File: config.mk
export PLATFORM = asap7
export DESIGN_NAME = button_press_bank
export DESIGN_NICKNAME = d
export VERILOG_FILES = /design/src/rtl/buttonpress_pkg.sv /design/src/rtl/button_channel.sv /design/src/rtl/button_press_bank.sv
export SDC_FILE = /design/constraint.sdc
export NUM_CORES = 1
export LEC_CHECK = 0
export BUFFER_PORTS_ARGS = -buffer_cell BUFx4_ASAP7_75t_R
export CORE_UTILIZATION = 40
export CORNER = TC
export DETAILED_ROUTE_END_ITERATION = 7
export RECOVER_POWER = 50
export SETUP_SLACK_MARGIN = 15.0
export SYNTH_ARGS = -nofsm -noshare
export SYNTH_HDL_FRONTEND = slang
export SYNTH_HIERARCHICAL = 1
export SYNTH_MINIMUM_KEEP_SIZE = 0
export SYNTH_SLANG_ARGS = --single-unit
File: constraint.sdc
# times in ps, capacitances in fF
create_clock -name clock -period 260 [get_ports clock]
set_input_delay 39 -clock clock [delete_from_list [all_inputs] [get_ports clock]]
set_output_delay 39 -clock clock [all_outputs]
set_load 1 [all_outputs]
File: src/rtl/buttonpress_pkg.sv
// Shared types and width helpers for the debounced button-press bank.
package buttonpress_pkg;

  typedef enum logic [1:0] {
    WAIT_UP     = 2'd0,
    BTN_UP      = 2'd1,
    DEBOUNCE    = 2'd2,
    BTN_PRESSED = 2'd3
  } state_t;

  // Counter width able to hold 0..max inclusive.
  function automatic int cnt_width(input int max);
    return $clog2(max) + 1;
  endfunction

  function automatic int idx_width(input int channels);
    return (channels > 1) ? $clog2(channels) : 1;
  endfunction

endpackage

File: src/rtl/button_channel.sv
// One debounced button: press latched until acknowledged, optional long-press flag.
module button_channel
  import buttonpress_pkg::*;
#(
  parameter int DEBOUNCE_CYCLES   = 3,
  parameter int LONG_PRESS_CYCLES = 0
) (
  input  logic clock,
  input  logic reset,
  input  logic buttonDown,
  input  logic ackPress,
  output logic wasPressed,
  output logic wasLongPress
);

  localparam int DW = cnt_width(DEBOUNCE_CYCLES);
  localparam int HW = cnt_width(LONG_PRESS_CYCLES);
  localparam logic [DW-1:0] DB_LAST   = DW'(DEBOUNCE_CYCLES);
  localparam logic [HW-1:0] HOLD_LAST = HW'(LONG_PRESS_CYCLES);
  localparam logic LONG_EN = (LONG_PRESS_CYCLES > 0);

  state_t        state_reg;
  logic [DW-1:0] db_count_reg;
  logic [HW-1:0] hold_count_reg;
  logic          frozen_reg;
  logic          long_reg;

  always_ff @(posedge clock) begin
    if (reset) begin
      state_reg      <= WAIT_UP;
      db_count_reg   <= '0;
      hold_count_reg <= '0;
      frozen_reg     <= 1'b0;
      long_reg       <= 1'b0;
    end else begin
      case (state_reg)
        WAIT_UP: begin
          if (!buttonDown) state_reg <= BTN_UP;
        end
        BTN_UP: begin
          if (buttonDown) begin
            state_reg    <= DEBOUNCE;
            db_count_reg <= DW'(1);
          end
        end
        DEBOUNCE: begin
          if (!buttonDown) begin
            state_reg <= BTN_UP;
          end else if (db_count_reg == DB_LAST) begin
            state_reg      <= BTN_PRESSED;
            hold_count_reg <= '0;
            frozen_reg     <= 1'b0;
          end else begin
            db_count_reg <= db_count_reg + 1'b1;
          end
        end
        BTN_PRESSED: begin
          if (ackPress) begin
            state_reg <= WAIT_UP;
            long_reg  <= 1'b0;
          end else if (!buttonDown) begin
            // Any release ends hold counting for this press, even if re-pressed.
            frozen_reg <= 1'b1;
          end else if (LONG_EN && !frozen_reg && !long_reg && hold_count_reg != HOLD_LAST) begin
            hold_count_reg <= hold_count_reg + 1'b1;
            if (hold_count_reg + 1'b1 == HOLD_LAST) long_reg <= 1'b1;
          end
        end
        default: state_reg <= WAIT_UP;
      endcase
    end
  end

  assign wasPressed   = (state_reg == BTN_PRESSED);
  assign wasLongPress = long_reg;

endmodule

File: src/rtl/button_press_bank.sv
// Bank of independent debounced buttons with any-pressed and lowest-pending-index summaries.
module button_press_bank
  import buttonpress_pkg::*;
#(
  parameter int CHANNELS          = 4,
  parameter int DEBOUNCE_CYCLES   = 3,
  parameter int LONG_PRESS_CYCLES = 0
) (
  input  logic                             clock,
  input  logic                             reset,
  input  logic [CHANNELS-1:0]              buttonDown,
  input  logic [CHANNELS-1:0]              ackPress,
  output logic [CHANNELS-1:0]              wasPressed,
  output logic [CHANNELS-1:0]              wasLongPress,
  output logic                             anyPressed,
  output logic [idx_width(CHANNELS)-1:0]   pressedIndex
);

  localparam int IW = idx_width(CHANNELS);

  genvar gi;
  generate
    for (gi = 0; gi < CHANNELS; gi++) begin : g_ch
      button_channel #(
        .DEBOUNCE_CYCLES  (DEBOUNCE_CYCLES),
        .LONG_PRESS_CYCLES(LONG_PRESS_CYCLES)
      ) u_ch (
        .clock       (clock),
        .reset       (reset),
        .buttonDown  (buttonDown[gi]),
        .ackPress    (ackPress[gi]),
        .wasPressed  (wasPressed[gi]),
        .wasLongPress(wasLongPress[gi])
      );
    end
  endgenerate

  assign anyPressed = |wasPressed;

  // Scan high to low so the lowest pending channel wins.
  always_comb begin
    pressedIndex = '0;
    for (int i = CHANNELS - 1; i >= 0; i--) begin
      if (wasPressed[i]) pressedIndex = IW'(i);
    end
  end

endmodule

File: asap7_excerpts/config.mk
# From asap7/config.mk (excerpt)
# A value set with ?= is a default, which the design's own settings replace.
export DONT_USE_CELLS          = *x1p*_ASAP7* *xp*_ASAP7*
export DONT_USE_CELLS          += SDF* ICG*
export IO_PLACER_H             ?= M4
export IO_PLACER_V             ?= M5
export PLACE_DENSITY ?= 0.60
export MIN_ROUTING_LAYER       ?= M2
export MIN_CLK_ROUTING_LAYER   ?= M4
export MAX_ROUTING_LAYER       ?= M7
File: asap7_excerpts/tech.lef
# From asap7/lef/asap7_tech_1x_201209.lef (excerpt)
LAYER M1
  TYPE ROUTING ;
  DIRECTION VERTICAL ;
  PITCH 0.036 ;
  WIDTH 0.018 ;
END M1
LAYER M2
  TYPE ROUTING ;
  DIRECTION HORIZONTAL ;
  WIDTH 0.018 ;
  PITCH 0.045 0.036 ;
END M2
LAYER M3
  TYPE ROUTING ;
  DIRECTION VERTICAL ;
  PITCH 0.036 ;
  WIDTH 0.018 ;
END M3
LAYER M4
  TYPE ROUTING ;
  DIRECTION HORIZONTAL ;
  PITCH 0.048 ;
  WIDTH 0.024 ;
END M4
LAYER M5
  TYPE ROUTING ;
  DIRECTION VERTICAL ;
  PITCH 0.048 ;
  WIDTH 0.024 ;
END M5
LAYER M6
  TYPE ROUTING ;
  DIRECTION HORIZONTAL ;
  PITCH 0.064 ;
  WIDTH 0.032 ;
END M6
LAYER M7
  TYPE ROUTING ;
  DIRECTION VERTICAL ;
  PITCH 0.064 ;
  WIDTH 0.032 ;
  TYPE ROUTING ;
  DIRECTION VERTICAL ;
END M7
# From asap7/lef/asap7sc7p5t_28_R_1x_220121a.lef (excerpt)
SITE asap7sc7p5t
  CLASS CORE ;
  SIZE 0.054 BY 0.270 ;
END asap7sc7p5t
File: asap7_excerpts/setRC.tcl
# From asap7/setRC.tcl (excerpt)
# Resistance in kohm and capacitance in fF, per um of wire. Final timing uses extracted values instead.
set_layer_rc -layer M2 -resistance 4.62311E-02 -capacitance 1.84542E-01
set_layer_rc -layer M3 -resistance 3.63251E-02 -capacitance 1.53955E-01
set_layer_rc -layer M4 -resistance 2.03083E-02 -capacitance 1.89434E-01
set_layer_rc -layer M5 -resistance 1.93005E-02 -capacitance 1.71593E-01
set_layer_rc -layer M6 -resistance 1.18619E-02 -capacitance 1.76146E-01
set_layer_rc -layer M7 -resistance 1.25311E-02 -capacitance 1.47030E-01
set_wire_rc -signal -resistance 3.23151E-02 -capacitance 1.73323E-01
set_wire_rc -clock -resistance 5.13971E-02 -capacitance 1.44549E-01
File: asap7_excerpts/cells.lib
/* Parts of the Liberty data used for synthesis and timing (excerpt, values as in the source).
   Cells: for some kinds of gate, the type with the most total area after synthesis of run 1. Some
   cells of the worst setup path after layout of run 1 are included. Delay tables are given for some
   arcs of that path. Units and nominal conditions, the same in each file, are given once.
   Everything else is left out. */
/* asap7/lib/NLDM/asap7sc7p5t_AO_RVT_TT_nldm_211120.lib.gz */
library (asap7sc7p5t_AO_RVT_TT_nldm_211120) {
  delay_model : table_lookup;
  capacitive_load_unit (1,ff);
  leakage_power_unit : "1pW";
  time_unit : "1ps";
  voltage_unit : "1V";
  nom_temperature : 25;
  nom_voltage : 0.7;
  operating_conditions (PVT_0P7V_25C) {
    process : 1;
    temperature : 25;
    voltage : 0.7;
  }
  cell (AOI211x1_ASAP7_75t_R) {
    area : 0.17496;
    leakage_power () {
      value : 89.8689;
    }
    pin (Y) {
      direction : output;
      function : "(!A1 * !B * !C) + (!A2 * !B * !C)";
    }
    pin (A1) {
      direction : input;
      capacitance : 0.821352;
    }
    pin (A2) {
      direction : input;
      capacitance : 0.905058;
    }
    pin (B) {
      direction : input;
      capacitance : 0.880672;
    }
    pin (C) {
      direction : input;
      capacitance : 0.96419;
    }
  }
}
/* asap7/lib/NLDM/asap7sc7p5t_INVBUF_RVT_TT_nldm_220122.lib.gz */
library (asap7sc7p5t_INVBUF_RVT_TT_nldm_211120) {
  cell (BUFx6f_ASAP7_75t_R) {
    area : 0.1458;
    leakage_power () {
      value : 409.272;
    }
    pin (Y) {
      direction : output;
      function : "A";
    }
    pin (A) {
      direction : input;
      capacitance : 1.20287;
    }
  }
}
/* asap7/lib/NLDM/asap7sc7p5t_SEQ_RVT_TT_nldm_220123.lib */
library (asap7sc7p5t_SEQ_RVT_TT_nldm_220123) {
  lu_table_template (delay_template_7x7) {
    variable_1 : input_net_transition;
    variable_2 : total_output_net_capacitance;
  }
  cell (DFFHQNx1_ASAP7_75t_R) {
    area : 0.2916;
    leakage_power () {
      value : 229.737;
    }
    pin (QN) {
      direction : output;
      function : "IQN";
      timing () {
        related_pin : "CLK";
        timing_sense : non_unate;
        timing_type : rising_edge;
        cell_rise (delay_template_7x7) {
          index_1 ("5, 10, 20, 40, 80, 160, 320");
          index_2 ("0.72, 1.44, 2.88, 5.76, 11.52, 23.04, 46.08");
          values ( \
            "46.8856, 51.7585, 59.6949, 73.0025, 96.6372, 142.289, 233.065", \
            "48.6113, 53.4897, 61.4278, 74.7336, 98.3684, 144.016, 234.801", \
            "51.8696, 56.7494, 64.6866, 77.9935, 101.628, 147.28, 238.056", \
            "57.2704, 62.1524, 70.0953, 83.3979, 107.046, 152.682, 243.462", \
            "64.7174, 69.5804, 77.5282, 90.8352, 114.478, 160.117, 250.894", \
            "74.8327, 79.7006, 87.6505, 100.964, 124.6, 170.263, 261.046", \
            "88.0252, 92.9301, 100.866, 114.184, 137.832, 183.475, 274.383" \
          );
        }
      }
    }
    pin (CLK) {
      direction : input;
      capacitance : 0.474736;
    }
    pin (D) {
      direction : input;
      capacitance : 0.558822;
    }
    ff (IQN,IQNN) {
      clocked_on : "CLK";
      next_state : "!D";
    }
  }
}
/* asap7/lib/NLDM/asap7sc7p5t_SIMPLE_RVT_TT_nldm_211120.lib.gz */
library (asap7sc7p5t_SIMPLE_RVT_TT_nldm_211120) {
  lu_table_template (delay_template_7x7_x1) {
    variable_1 : input_net_transition;
    variable_2 : total_output_net_capacitance;
  }
  cell (NOR2x1_ASAP7_75t_R) {
    area : 0.08748;
    leakage_power () {
      value : 82.0628;
    }
    pin (Y) {
      direction : output;
      function : "(!A * !B)";
    }
    pin (A) {
      direction : input;
      capacitance : 1.00136;
    }
    pin (B) {
      direction : input;
      capacitance : 1.01718;
    }
  }
  cell (OR3x1_ASAP7_75t_R) {
    area : 0.08748;
    leakage_power () {
      value : 98.7865;
    }
    pin (Y) {
      direction : output;
      function : "(A) + (B) + (C)";
    }
    pin (A) {
      direction : input;
      capacitance : 0.591509;
    }
    pin (B) {
      direction : input;
      capacitance : 0.553062;
    }
    pin (C) {
      direction : input;
      capacitance : 0.553348;
    }
  }
  cell (OR4x2_ASAP7_75t_R) {
    area : 0.11664;
    pin (Y) {
      direction : output;
      function : "(A) + (B) + (C) + (D)";
      timing () {
        related_pin : "D";
        timing_sense : positive_unate;
        timing_type : combinational;
        cell_fall (delay_template_7x7_x1) {
          index_1 ("5, 10, 20, 40, 80, 160, 320");
          index_2 ("1.44, 2.88, 5.76, 11.52, 23.04, 46.08, 92.16");
          values ( \
            "45.4296, 50.1401, 57.5439, 69.523, 90.2096, 128.554, 203.711", \
            "46.4845, 51.2015, 58.6112, 70.5957, 91.2721, 129.644, 204.758", \
            "48.3462, 53.0483, 60.4721, 72.4576, 93.1224, 131.505, 206.642", \
            "51.7087, 56.423, 63.8221, 75.8434, 96.5163, 134.886, 210.027", \
            "57.3003, 62.1038, 69.6292, 81.6375, 102.422, 140.747, 215.881", \
            "65.2709, 70.2597, 78.069, 90.4628, 111.522, 150.211, 225.392", \
            "78.0544, 83.3712, 91.613, 104.494, 126.104, 165.046, 240.467" \
          );
        }
      }
    }
    pin (A) {
      direction : input;
      capacitance : 0.594252;
    }
    pin (B) {
      direction : input;
      capacitance : 0.551577;
    }
    pin (C) {
      direction : input;
      capacitance : 0.548324;
    }
    pin (D) {
      direction : input;
      capacitance : 0.565738;
    }
  }
}
The excerpt's cells in the synthesized netlist of run 1
Instances and area
  DFFHQNx1: count 20, total area 5.832 um2
  AOI211x1: count 12, total area 2.100 um2
  NOR2x1: count 14, total area 1.225 um2
  OR3x1: count 8, total area 0.700 um2
  BUFx6f: count 4, total area 0.583 um2
  OR4x2: count 1, total area 0.117 um2
  types not in the excerpt (18): count 87, total area 7.844 um2
  all cells: count 146, total area 18.400 um2

Slew, load and delay along the final worst setup path of run 1
Extracted parasitics: loads include the wires, and delays are computed at the effective capacitance, not at the whole load.
Launch
  path kind: reg2out
  launch clock arrival: 47.0 ps
Arcs
  DFFHQNx1: arc CLK to QN, edges rise to rise, wire delay to the input 0.0 ps, input slew 35.7 ps, load capacitance 3.51 fF, cell delay 71.7 ps
  NOR2x2: arc B to Y, edges rise to fall, wire delay to the input 0.3 ps, input slew 43.2 ps, load capacitance 2.33 fF, cell delay 18.5 ps
  OR4x2: arc D to Y, edges fall to fall, wire delay to the input 0.3 ps, input slew 19.2 ps, load capacitance 1.28 fF, cell delay 47.7 ps
  BUFx6f: arc A to Y, edges fall to fall, wire delay to the input 0.1 ps, input slew 16.2 ps, load capacitance 1.52 fF, cell delay 18.8 ps
At the end point
  arrival time: 204.5 ps
  data required time: 221.0 ps
  setup slack: 16.5 ps

==> results.ini, run 1 <==
[cells_and_area]
final_util_pct = 49.1
design.final.nets = 175
num_antenna_cells = 0
mostFrequentLayoutCell = DFFHQNx1_ASAP7_75t_R
final_layout_size_suffix_gt1_share_pct = 32.3
layout_common_cells = DFFHQNx1_ASAP7_75t_R (20), BUFx4_ASAP7_75t_R (14), AOI21x1_ASAP7_75t_R (13)
largest_reg_flops = 12
area.growth.synth_to_final_pct = 16.7

[worst_setup_path]
worst_setup_path_start_kind = flip-flop
crit_path_max_incr_delay_ps = 72
worstReg2RegStart = g_ch[2].u_ch/state_reg[0]$_SDFFE_PP0P_
critical_path.cell_chain = NOR2x2 -> OR4x2 -> BUFx6f
path_buf_inv = 1
crit_arrival_ps = 204
startpoint = g_ch[0].u_ch/state_reg[0]$_SDFFE_PP0P_
critical_path_class = flip-flop to primary output
end_kind = primary output
critical_path_rt_ps = 221
critPathTopFamily = flip-flops
worstPathMaxFanout = 3
cpMaxStageDelayCell = DFFHQNx1_ASAP7_75t_R
r2r.worst_path.cells = 5
worst_r2r_endpoint = g_ch[2].u_ch/db_count_reg[1]$_SDFFE_PP0P_
worst-r2r-setup-slack_ps = 40

[synth]
syn_nets = 156
postSynthRegisterBits = 20
mappedNetlistArea_um2 = 18.4
synth_warnings = 36
synth_seq_area_share_pct = 31.7
post_synthesis_average_cell_area_um2 = 0.126
instance_count_of_the_mapped_netlist = 146
netlist-cell-type-count = 24

[placed_design]
preCtsSetupSlack_ps = 54.1
io_buffers = 16
routabilityCongestion = 0.493
dp_hpwl_um = 235

[route]
detail_route.first_pass.iterations = 2
drtIter0Drc = 22
detail_route.vias_per_cell = 6.23
m4WireLength_um = 20
number_of_nets_with_antenna_violations_after_routing = 0
vias = 1321
wl_m2_um = 125
drc = 0
maxUsedRoutingLayer = M5
dr_wl_m3_um = 158
routed_wirelength_um = 312
post_drt_wl_per_cell_um = 1.47

[timing]
setup_slack_ps = 16.5
min_period_ps = 243
slew_violations = 0
timing.fmax_ghz = 4.11
final-setup-viol-count = 0
final.setup_skew_ps = 3.58
worst-slew-pin-transition_ps = 60.6
maxSlewHeadroom_pct = 81.1
timing.final.hold_violations = 0
grt_setup_unrepaired = true
fin_hold_ws_ps = 10.7
timing.final.crit_share_pct = 93.6
timing.setup.tns_ps = 0

[power_and_ir_drop]
p_per_area_nw_per_um2 = 8550
leakage_component_of_the_power_uw = 0.0179
ir_drop_uv = 1750

[global_routing]
grt_pass1_vias = 1264
maximum_number_of_pins_on_one_net_before_global_route_repair = 21
grt_pass1_wl_um = 544
grt_overflow_total = 0
track_usage_pct = 5.36

[floorplanning]
fp.coreArea_um2 = 43.7
die_area_um2 = 77.1
chipHeight_um = 8.78
chipWidth_um = 8.78
initial_core_util_pct = 42.1
io_pins = 21
core.rowCount = 24

[clock_tree]
cts_root_buf = BUFx2_ASAP7_75t_R
cts_made_buffers = 3
cts-htree-levels = 1
cts_hold_buffers = 0
clock_latency_ps = 47
clk_pin_slew_worst_paths_ps = 36
cts_buffer_depth = 2
clkSinkCount = 20
tritoncts = built

[worst_hold_path]
worstHoldPathType = input pin to flip-flop
hold_path.startpoint = buttonDown[2]
worstHoldPathCells = 2
hold_path_end = g_ch[2].u_ch/state_reg[0]$_SDFFE_PP0P_

[status]
outcome = complete, no violations

[job]
max-cap-violations = 0

-- synthesized netlist by cell type --
cell type	n	area, um2
OR4x1_ASAP7_75t_R	4	0.408
NAND2x1_ASAP7_75t_R	4	0.350
TIELOx1_ASAP7_75t_R	4	0.175
AND2x2_ASAP7_75t_R	4	0.350
NOR2x1_ASAP7_75t_R	14	1.22
AND3x1_ASAP7_75t_R	4	0.350
INVx3_ASAP7_75t_R	4	0.292
INVx2_ASAP7_75t_R	4	0.233
DFFHQNx1_ASAP7_75t_R	20	5.83
AO21x1_ASAP7_75t_R	8	0.700
OR2x2_ASAP7_75t_R	4	0.350
OR4x2_ASAP7_75t_R	1	0.117
OR5x1_ASAP7_75t_R	4	0.467
INVx1_ASAP7_75t_R	9	0.394
OA211x2_ASAP7_75t_R	4	0.467
AO221x1_ASAP7_75t_R	4	0.583
BUFx3_ASAP7_75t_R	4	0.350
OA21x2_ASAP7_75t_R	1	0.102
AOI211x1_ASAP7_75t_R	12	2.10
AOI21x1_ASAP7_75t_R	13	1.52
BUFx2_ASAP7_75t_R	4	0.292
OAI21x1_ASAP7_75t_R	4	0.467
OR3x1_ASAP7_75t_R	8	0.700
BUFx6f_ASAP7_75t_R	4	0.583
-- power breakdown --
part | internal (uW) | switching, uW | leakage [uW]
clock | 18.9 | 29.1 | 0.000341
sequential | 94.9 | 4.00 | 0.00445
combinational | 15.9 | 20.7 | 0.0131
-- per-layer routing --
| metal | vias to the layer above | track usage [%] |
|---|---|---|
| M7 | - | 0 |
| M6 | 0 | 0 |
| M5 | 0 | 1.68 |
| M4 | 16 | 2.04 |
| M3 | 56 | 11.0 |
| M2 | 709 | 11.3 |
| M1 | 540 | - |
-- per-stage QoR --
step	cell area [um2]	total power (uW)	cells
after detailed placement	20.6	137	202
after global routing	21.5	190	212
after global placement	20.6	137	202
after floorplan	18.4	131	146
after CTS	21.5	184	211
final	21.5	184	212
-- logic make-up (layout without fill, tap and decap cells) --
group / Yosys count / count (layout) / share of synthesized area (%)
AOI/OAI and AO/OA: 46 / 46 / 32.3
buffers and inverters: 29 / 47 / 11.6
DFF: 20 / 20 / 31.7
other: 4 / 4 / 0.951
and+or+nand+nor: 47 / 47 / 23.5
-- worst register-to-register path: stages (launching register included) --
cell	delay [ps]
DFFHQNx1_ASAP7_75t_R	63
BUFx2_ASAP7_75t_R	24
INVx1_ASAP7_75t_R	21
OR5x1_ASAP7_75t_R	49
OA211x2_ASAP7_75t_R	37
AOI21x1_ASAP7_75t_R	13
-- what timing repair did --
item | CTS | global route
gates resized for setup | 4 | 1
setup endpoints to repair | 3 | 3
setup buffers | 5 | 1
pin swaps | 5 | 1
-- worst max-delay path by stage --
| stage | depth (start not counted) | to | slack, ps |
|---|---|---|---|
| 4_1_cts | 3 | anyPressed | 14 |
| 6_report | 3 | anyPressed | 17 |
| 3_3_place_gp | 3 | anyPressed | 55 |
| 2_1_floorplan | 4 | g_ch[0].u_ch/db_count_reg[1]$_SDFFE_PP0P_ | 70 |
| 5_1_grt | 3 | anyPressed | 8 |
| 3_5_place_dp | 3 | anyPressed | 54 |
-- cell type report --
| type | instances | area, um2 |
|---|---|---|
| fillers | 218 | 22.3 |
| multi-input cells | 93 | 10.4 |
| flip-flops and latches | 20 | 5.83 |
| repair buffers | 26 | 2.46 |
| well taps | 48 | 1.40 |
| inverters | 17 | 0.904 |
| clock buffers | 4 | 0.335 |
| tie cells | 4 | 0.175 |
No activity file was read; power rests on OpenSTA's default activity.
==> inputs of run 2 (changes only) <==
- MAX_ROUTING_LAYER: unset -> M5
==> run 2 against run 1 <==
Net effect: clock power down 19%; critical path type unchanged; utilization is 0.33 points lower; flip-flop and latch count unchanged; critical path depth unchanged; die area did not move; cell count fell by 0.94%; combinational power barely moved; wire length stayed put; highest routed layer unchanged.
==> results.ini, run 2 (synthesized netlist as in run 1, its figures left out) <==
[route]
routed_wirelength_um = 312  ; unchanged
vias = 1305  ; -1.2%
drc = 0  ; unchanged
detail_route.vias_per_cell = 6.21  ; -0.27%
drtIter0Drc = 14  ; -36%
number_of_nets_with_antenna_violations_after_routing = 0  ; unchanged
post_drt_wl_per_cell_um = 1.49  ; +0.95%
detail_route.first_pass.iterations = 3  ; +1

[placed_design]
dpl_cell_area_um2 = 20.6  ; unchanged
dp.cells = 202  ; unchanged
routabilityCongestion = 0.541  ; +9.8%
io_buffers = 16  ; unchanged
dp_hpwl_um = 236  ; +0.38%

[cells_and_area]
num_antenna_cells = 0  ; unchanged
design_area_um2 = 21.3  ; -0.68%
layout.cells.non_filler = 210  ; -0.94%
largest_reg_flops = 12  ; unchanged
area.growth.synth_to_final_pct = 15.9
mostFrequentLayoutCell = DFFHQNx1_ASAP7_75t_R
layout_common_cells = DFFHQNx1_ASAP7_75t_R (20), BUFx4_ASAP7_75t_R (14), AOI21x1_ASAP7_75t_R (13)
design.final.nets = 174  ; -0.57%
final_layout_size_suffix_gt1_share_pct = 32.1  ; -0.22 points

[timing]
timing.final.crit_share_pct = 93.6  ; about the same
timing.setup.tns_ps = 0  ; unchanged
maxSlewHeadroom_pct = 81.5  ; +0.40 points
final.setup_skew_ps = 4.20  ; +0.625 ps
timing.final.hold_violations = 0  ; unchanged
min_period_ps = 243  ; -0.0626 ps
grt_setup_unrepaired = true
slew_violations = 0  ; unchanged
timing.fmax_ghz = 4.11  ; about the same
worst-slew-pin-transition_ps = 59.3  ; -1.27 ps
final-setup-viol-count = 0  ; unchanged

[clock_tree]
cts_made_buffers = 3  ; unchanged
clkSinkCount = 20  ; unchanged
cts-htree-levels = 1  ; unchanged
cts_root_buf = BUFx2_ASAP7_75t_R
clk_pin_slew_worst_paths_ps = 34  ; -2 ps
tritoncts = built
cts_buffer_depth = 2  ; unchanged
clock_latency_ps = 46  ; about the same

[floorplanning]
io_pins = 21  ; unchanged
fp.coreArea_um2 = 43.7  ; unchanged
core.rowCount = 24  ; unchanged
die_area_um2 = 77.1  ; unchanged
initial_core_util_pct = 42.1  ; unchanged
chipWidth_um = 8.78  ; unchanged
chipHeight_um = 8.78  ; unchanged

[worst_setup_path]
worstReg2RegStart = g_ch[1].u_ch/state_reg[1]$_SDFFE_PP0P_
worst-r2r-setup-slack_ps = 44  ; +3 ps
end_kind = primary output
worst_r2r_endpoint = g_ch[1].u_ch/db_count_reg[1]$_SDFFE_PP0P_
worst_setup_path_start_kind = flip-flop
startpoint = g_ch[2].u_ch/state_reg[0]$_SDFFE_PP0P_
crit_arrival_ps = 204  ; about the same
worstPathMaxFanout = 5  ; +2
r2r.worst_path.cells = 4  ; -1
critical_path_class = flip-flop to primary output
worst_setup_path_endpoint = anyPressed
critical_path_rt_ps = 221  ; about the same

[global_routing]
maximum_number_of_pins_on_one_net_before_global_route_repair = 21  ; unchanged
grt_pass1_wl_um = 540  ; -0.74%
grt_pass1_vias = 1250  ; -1.1%
track_usage_pct = 6.98  ; +1.6 points
grt_overflow_total = 0  ; unchanged

[power_and_ir_drop]
power_uw = 175  ; -4.8%
p_per_area_nw_per_um2 = 8190  ; -4.2%
ir_drop_uv = 1640  ; -6.5%
leakage_component_of_the_power_uw = 0.0177  ; -0.67%

[job]
max-cap-violations = 0  ; unchanged

[worst_hold_path]
worstHoldPathType = input pin to flip-flop

[status]
outcome = complete, no violations

run 2: cell types whose count changed in the layout (fill, tap and decap cells not counted):
cell	previous run	this run
BUFx3_ASAP7_75t_R	3	5
BUFx4f_ASAP7_75t_R	2	1
INVx2_ASAP7_75t_R	3	4
BUFx2_ASAP7_75t_R	10	7
INVx1_ASAP7_75t_R	10	9
run 2: layout make-up:
cell class | count | area [um2]
Tap cell | 48 | 1.40
Sequential cell | 20 | 5.83
Inverter | 17 | 0.919
Clock buffer | 3 | 0.219
Tie cell | 4 | 0.175
Timing Repair Buffer | 25 | 2.42
Fill cell | 231 | 22.4
Multi-Input combinational cell | 93 | 10.4
run 2: layer usage:
layer	up-vias	wire length (um)	GRT usage (%)	part of all wire [%]
M4	14	18	2.57	5.8
M7	-	0	-	0
M5	0	9	0.842	2.9
M2	710	119	10.9	38
M6	0	0	-	0
M1	537	-	-	-
M3	44	165	11.5	53
run 2: worst min-delay path by stage:
| stage | from | end | depth (start not counted) |
|---|---|---|---|
| finish | buttonDown[2] | g_ch[2].u_ch/state_reg[0]$_SDFFE_PP0P_ | 2 |
| global route | buttonDown[3] | g_ch[3].u_ch/state_reg[0]$_SDFFE_PP0P_ | 2 |
| CTS | buttonDown[2] | g_ch[2].u_ch/state_reg[0]$_SDFFE_PP0P_ | 2 |
| detailed placement | g_ch[1].u_ch/db_count_reg[2]$_SDFFE_PP0P_ | g_ch[1].u_ch/db_count_reg[2]$_SDFFE_PP0P_ | 1 |
| global placement | g_ch[2].u_ch/db_count_reg[2]$_SDFFE_PP0P_ | g_ch[2].u_ch/db_count_reg[2]$_SDFFE_PP0P_ | 1 |
| floorplan | reset | g_ch[0].u_ch/db_count_reg[1]$_SDFFE_PP0P_ | 1 |
run 2: report_power, final:
group / internal (uW) / total [uW] / switching [uW] / leakage, uW
registers: 95.0 / 98.9 / 3.93 / 0.00445
clock network: 12.1 / 39.0 / 26.9 / 0.000205
logic: 16.0 / 36.9 / 20.9 / 0.0131
run 2: through the flow:
| step | setup WS (ps) | hold WS [ps] | util, % |
|---|---|---|---|
| after detailed placement | 53.5 | 54.1 | 47.0 |
| after floorplan | 70.4 | 33.7 | - |
| after CTS | 13.5 | 10.4 | 48.5 |
| final | 16.6 | 12.5 | 48.8 |
| after global routing | 8.61 | 10.5 | 48.8 |
| after global placement | 55.1 | 53.6 | 47.0 |
run 2: critical path: stages (launching register included):
cell and delay (ps):
DFFHQNx1_ASAP7_75t_R 62, NOR2x1_ASAP7_75t_R 26, OR4x2_ASAP7_75t_R 50, BUFx6f_ASAP7_75t_R 19
run 2: timing repair:
action	in CTS	in global routing
resized for setup	3	2
hold buffers	0	0
pin swaps	2	2
endpoints found under the hold margin	0	0
endpoints found under the setup margin	3	3
setup buffers	4	1
==> inputs of run 3 (changes only) <==
- CELL_PAD_IN_SITES_DETAIL_PLACEMENT: unset -> 1
- CELL_PAD_IN_SITES_GLOBAL_PLACEMENT: unset -> 2
- CORE_UTILIZATION: 40 -> 37
- PLACE_DENSITY_LB_ADDON: unset -> 0.1
==> run 3 against run 2 <==
Net effect: non-clock buffer count up 7; clock skew fell by 1.0 ps; critical endpoint unchanged; cell count is 4.3% higher; via count increased by 3.0%; cell area increased by 2.5%; largest cell class unchanged; utilization shrank 2.6 points; largest power group unchanged; flip-flop and latch count stayed put.
==> results.ini, run 3 (synthesized netlist as in run 1, its figures left out) <==
[status]
outcome = complete, no violations

[cells_and_area]
design.final.nets = 181  ; +4.0%
largest_reg_flops = 12  ; unchanged
layout_common_cells = DFFHQNx1_ASAP7_75t_R (20), NOR2x1_ASAP7_75t_R (14), AOI21x1_ASAP7_75t_R (13), BUFx4_ASAP7_75t_R (13), AOI211x1_ASAP7_75t_R (12)
mostFrequentLayoutCell = DFFHQNx1_ASAP7_75t_R
area.growth.synth_to_final_pct = 18.8
final_layout_size_suffix_gt1_share_pct = 33.7  ; +1.6 points
num_antenna_cells = 0  ; unchanged

[clock_tree]
cts_buffer_depth = 2  ; unchanged
tritoncts = built
cts_made_buffers = 3  ; unchanged
cts-htree-levels = 1  ; unchanged
clock_latency_ps = 46  ; about the same
cts_root_buf = BUFx2_ASAP7_75t_R
clkSinkCount = 20  ; unchanged
clk_pin_slew_worst_paths_ps = 34  ; about the same

[route]
detail_route.first_pass.iterations = 3  ; unchanged
routed_wirelength_um = 350  ; +12%
number_of_nets_with_antenna_violations_after_routing = 0  ; unchanged
wl_m2_um = 137  ; +15%
m4WireLength_um = 18  ; unchanged
detail_route.vias_per_cell = 6.14  ; -1.2%
dr_wl_m3_um = 184  ; +12%
drc = 0  ; unchanged
vias = 1344  ; +3.0%
drtIter0Drc = 11  ; -3
post_drt_wl_per_cell_um = 1.60  ; +7.6%

[placed_design]
io_buffers = 16  ; unchanged
routabilityCongestion = 0.551  ; +1.8%
dp_hpwl_um = 259  ; +9.9%
preCtsSetupSlack_ps = 52.8  ; -0.712 ps

[timing]
setup_slack_ps = 17.3  ; +0.656 ps
final-setup-viol-count = 0  ; unchanged
final.setup_skew_ps = 3.21  ; -0.997 ps
slew_violations = 0  ; unchanged
timing.final.hold_violations = 0  ; unchanged
min_period_ps = 243  ; -0.656 ps
maxSlewHeadroom_pct = 81.1  ; -0.32 points
worst-slew-pin-transition_ps = 60.3  ; +1.03 ps
timing.setup.tns_ps = 0  ; unchanged
timing.fmax_ghz = 4.12  ; +0.27%
timing.final.crit_share_pct = 93.4  ; -0.25 points
grt_setup_unrepaired = true

[worst_hold_path]
hold_path_end = g_ch[3].u_ch/state_reg[0]$_SDFFE_PP0P_
worstHoldPathType = input pin to flip-flop
worstHoldPathCells = 2  ; unchanged
hold_path.startpoint = buttonDown[3]

[worst_setup_path]
r2r.worst_path.cells = 5  ; +1
worstPathMaxFanout = 4  ; -1
startpoint = g_ch[1].u_ch/state_reg[1]$_SDFFE_PP0P_
end_kind = primary output
worst_r2r_endpoint = g_ch[2].u_ch/db_count_reg[1]$_SDFFE_PP0P_
critical_path_rt_ps = 221  ; about the same
worstReg2RegStart = g_ch[2].u_ch/state_reg[1]$_SDFFE_PP0P_
critical_path_class = flip-flop to primary output
crit_arrival_ps = 204  ; about the same
worst_setup_path_start_kind = flip-flop
worst-r2r-setup-slack_ps = 33  ; -10 ps

[floorplanning]
initial_core_util_pct = 38.8  ; -3.2 points
core.rowCount = 25  ; +4.2%
chipHeight_um = 9.05  ; +3.1%
chipWidth_um = 9.05  ; +3.1%
fp.coreArea_um2 = 47.4  ; +8.3%
io_pins = 21  ; unchanged
die_area_um2 = 81.9  ; +6.2%

[power_and_ir_drop]
leakage_component_of_the_power_uw = 0.0188  ; +6.1%
p_per_area_nw_per_um2 = 8070  ; -1.4%
ir_drop_uv = 1550  ; -5.1%

[global_routing]
track_usage_pct = 7.60  ; +0.63 points
maximum_number_of_pins_on_one_net_before_global_route_repair = 21  ; unchanged
grt_overflow_total = 0  ; unchanged
grt_pass1_wl_um = 602  ; +11%
grt_pass1_vias = 1342  ; +7.4%

[job]
max-cap-violations = 0  ; unchanged

## run 3: how the worst max path moves through the flow
| stage | slack, ps | endpoint | cells past startpoint |
|---|---|---|---|
| after floorplan | 70 | g_ch[0].u_ch/db_count_reg[1]$_SDFFE_PP0P_ | 4 |
| after global placement | 55 | anyPressed | 3 |
| after detailed placement | 53 | anyPressed | 3 |
| after CTS | 15 | anyPressed | 3 |
| after global routing | 8 | anyPressed | 3 |
| final | 17 | anyPressed | 3 |
## run 3: cell type report
cell class,instances,area [um2]
Tap cell,50,1.46
Fill cell,326,25.5
Timing Repair Buffer,32,3.00
Tie cell,4,0.175
Multi-Input combinational cell,93,10.2
Inverter,17,0.919
Clock buffer,3,0.219
Sequential cell,20,5.83
## run 3: metrics by stage
step,total power (uW),hold slack (ps),utilization [%],instance area (um2),cells
floorplan,131,33.7,-,18.4,146
global placement,137,53.5,43.5,20.6,204
detailed placement,138,54.3,43.5,20.6,204
CTS,178,10.3,46.0,21.8,217
global route,183,8.71,46.1,21.9,219
finish,176,12.1,46.1,21.9,219
## run 3: repair_timing
item / CTS / global route
pin swaps: 5 / 4
setup buffers: 10 / 2
gates cloned: 0 / 0
gates resized for setup: 2 / 3
setup endpoints to repair: 3 / 4
hold endpoints to repair: 0 / 0
hold buffers: 0 / 0
## run 3: routing by layer
layer  global-route usage [%]  share of wire [%]
M5                       1.79                2.6
M4                       1.91                5.1
M7                          -                  0
M3                       12.0                 53
M2                       12.7                 39
M6                          -                  0
## run 3: power by group
| part | total (uW) | internal [uW] | switching (uW) |
|---|---|---|---|
| Clock | 40.2 | 12.1 | 28.1 |
| Combinational | 37.9 | 16.6 | 21.3 |
| Sequential | 98.4 | 94.9 | 3.49 |
| Total | 176 | 124 | 52.8 |
## run 3: critical path: stages, from the launching register on
cell and delay [ps]:
DFFHQNx1_ASAP7_75t_R 62, NOR2x1_ASAP7_75t_R 26, OR4x2_ASAP7_75t_R 50, BUFx6f_ASAP7_75t_R 19
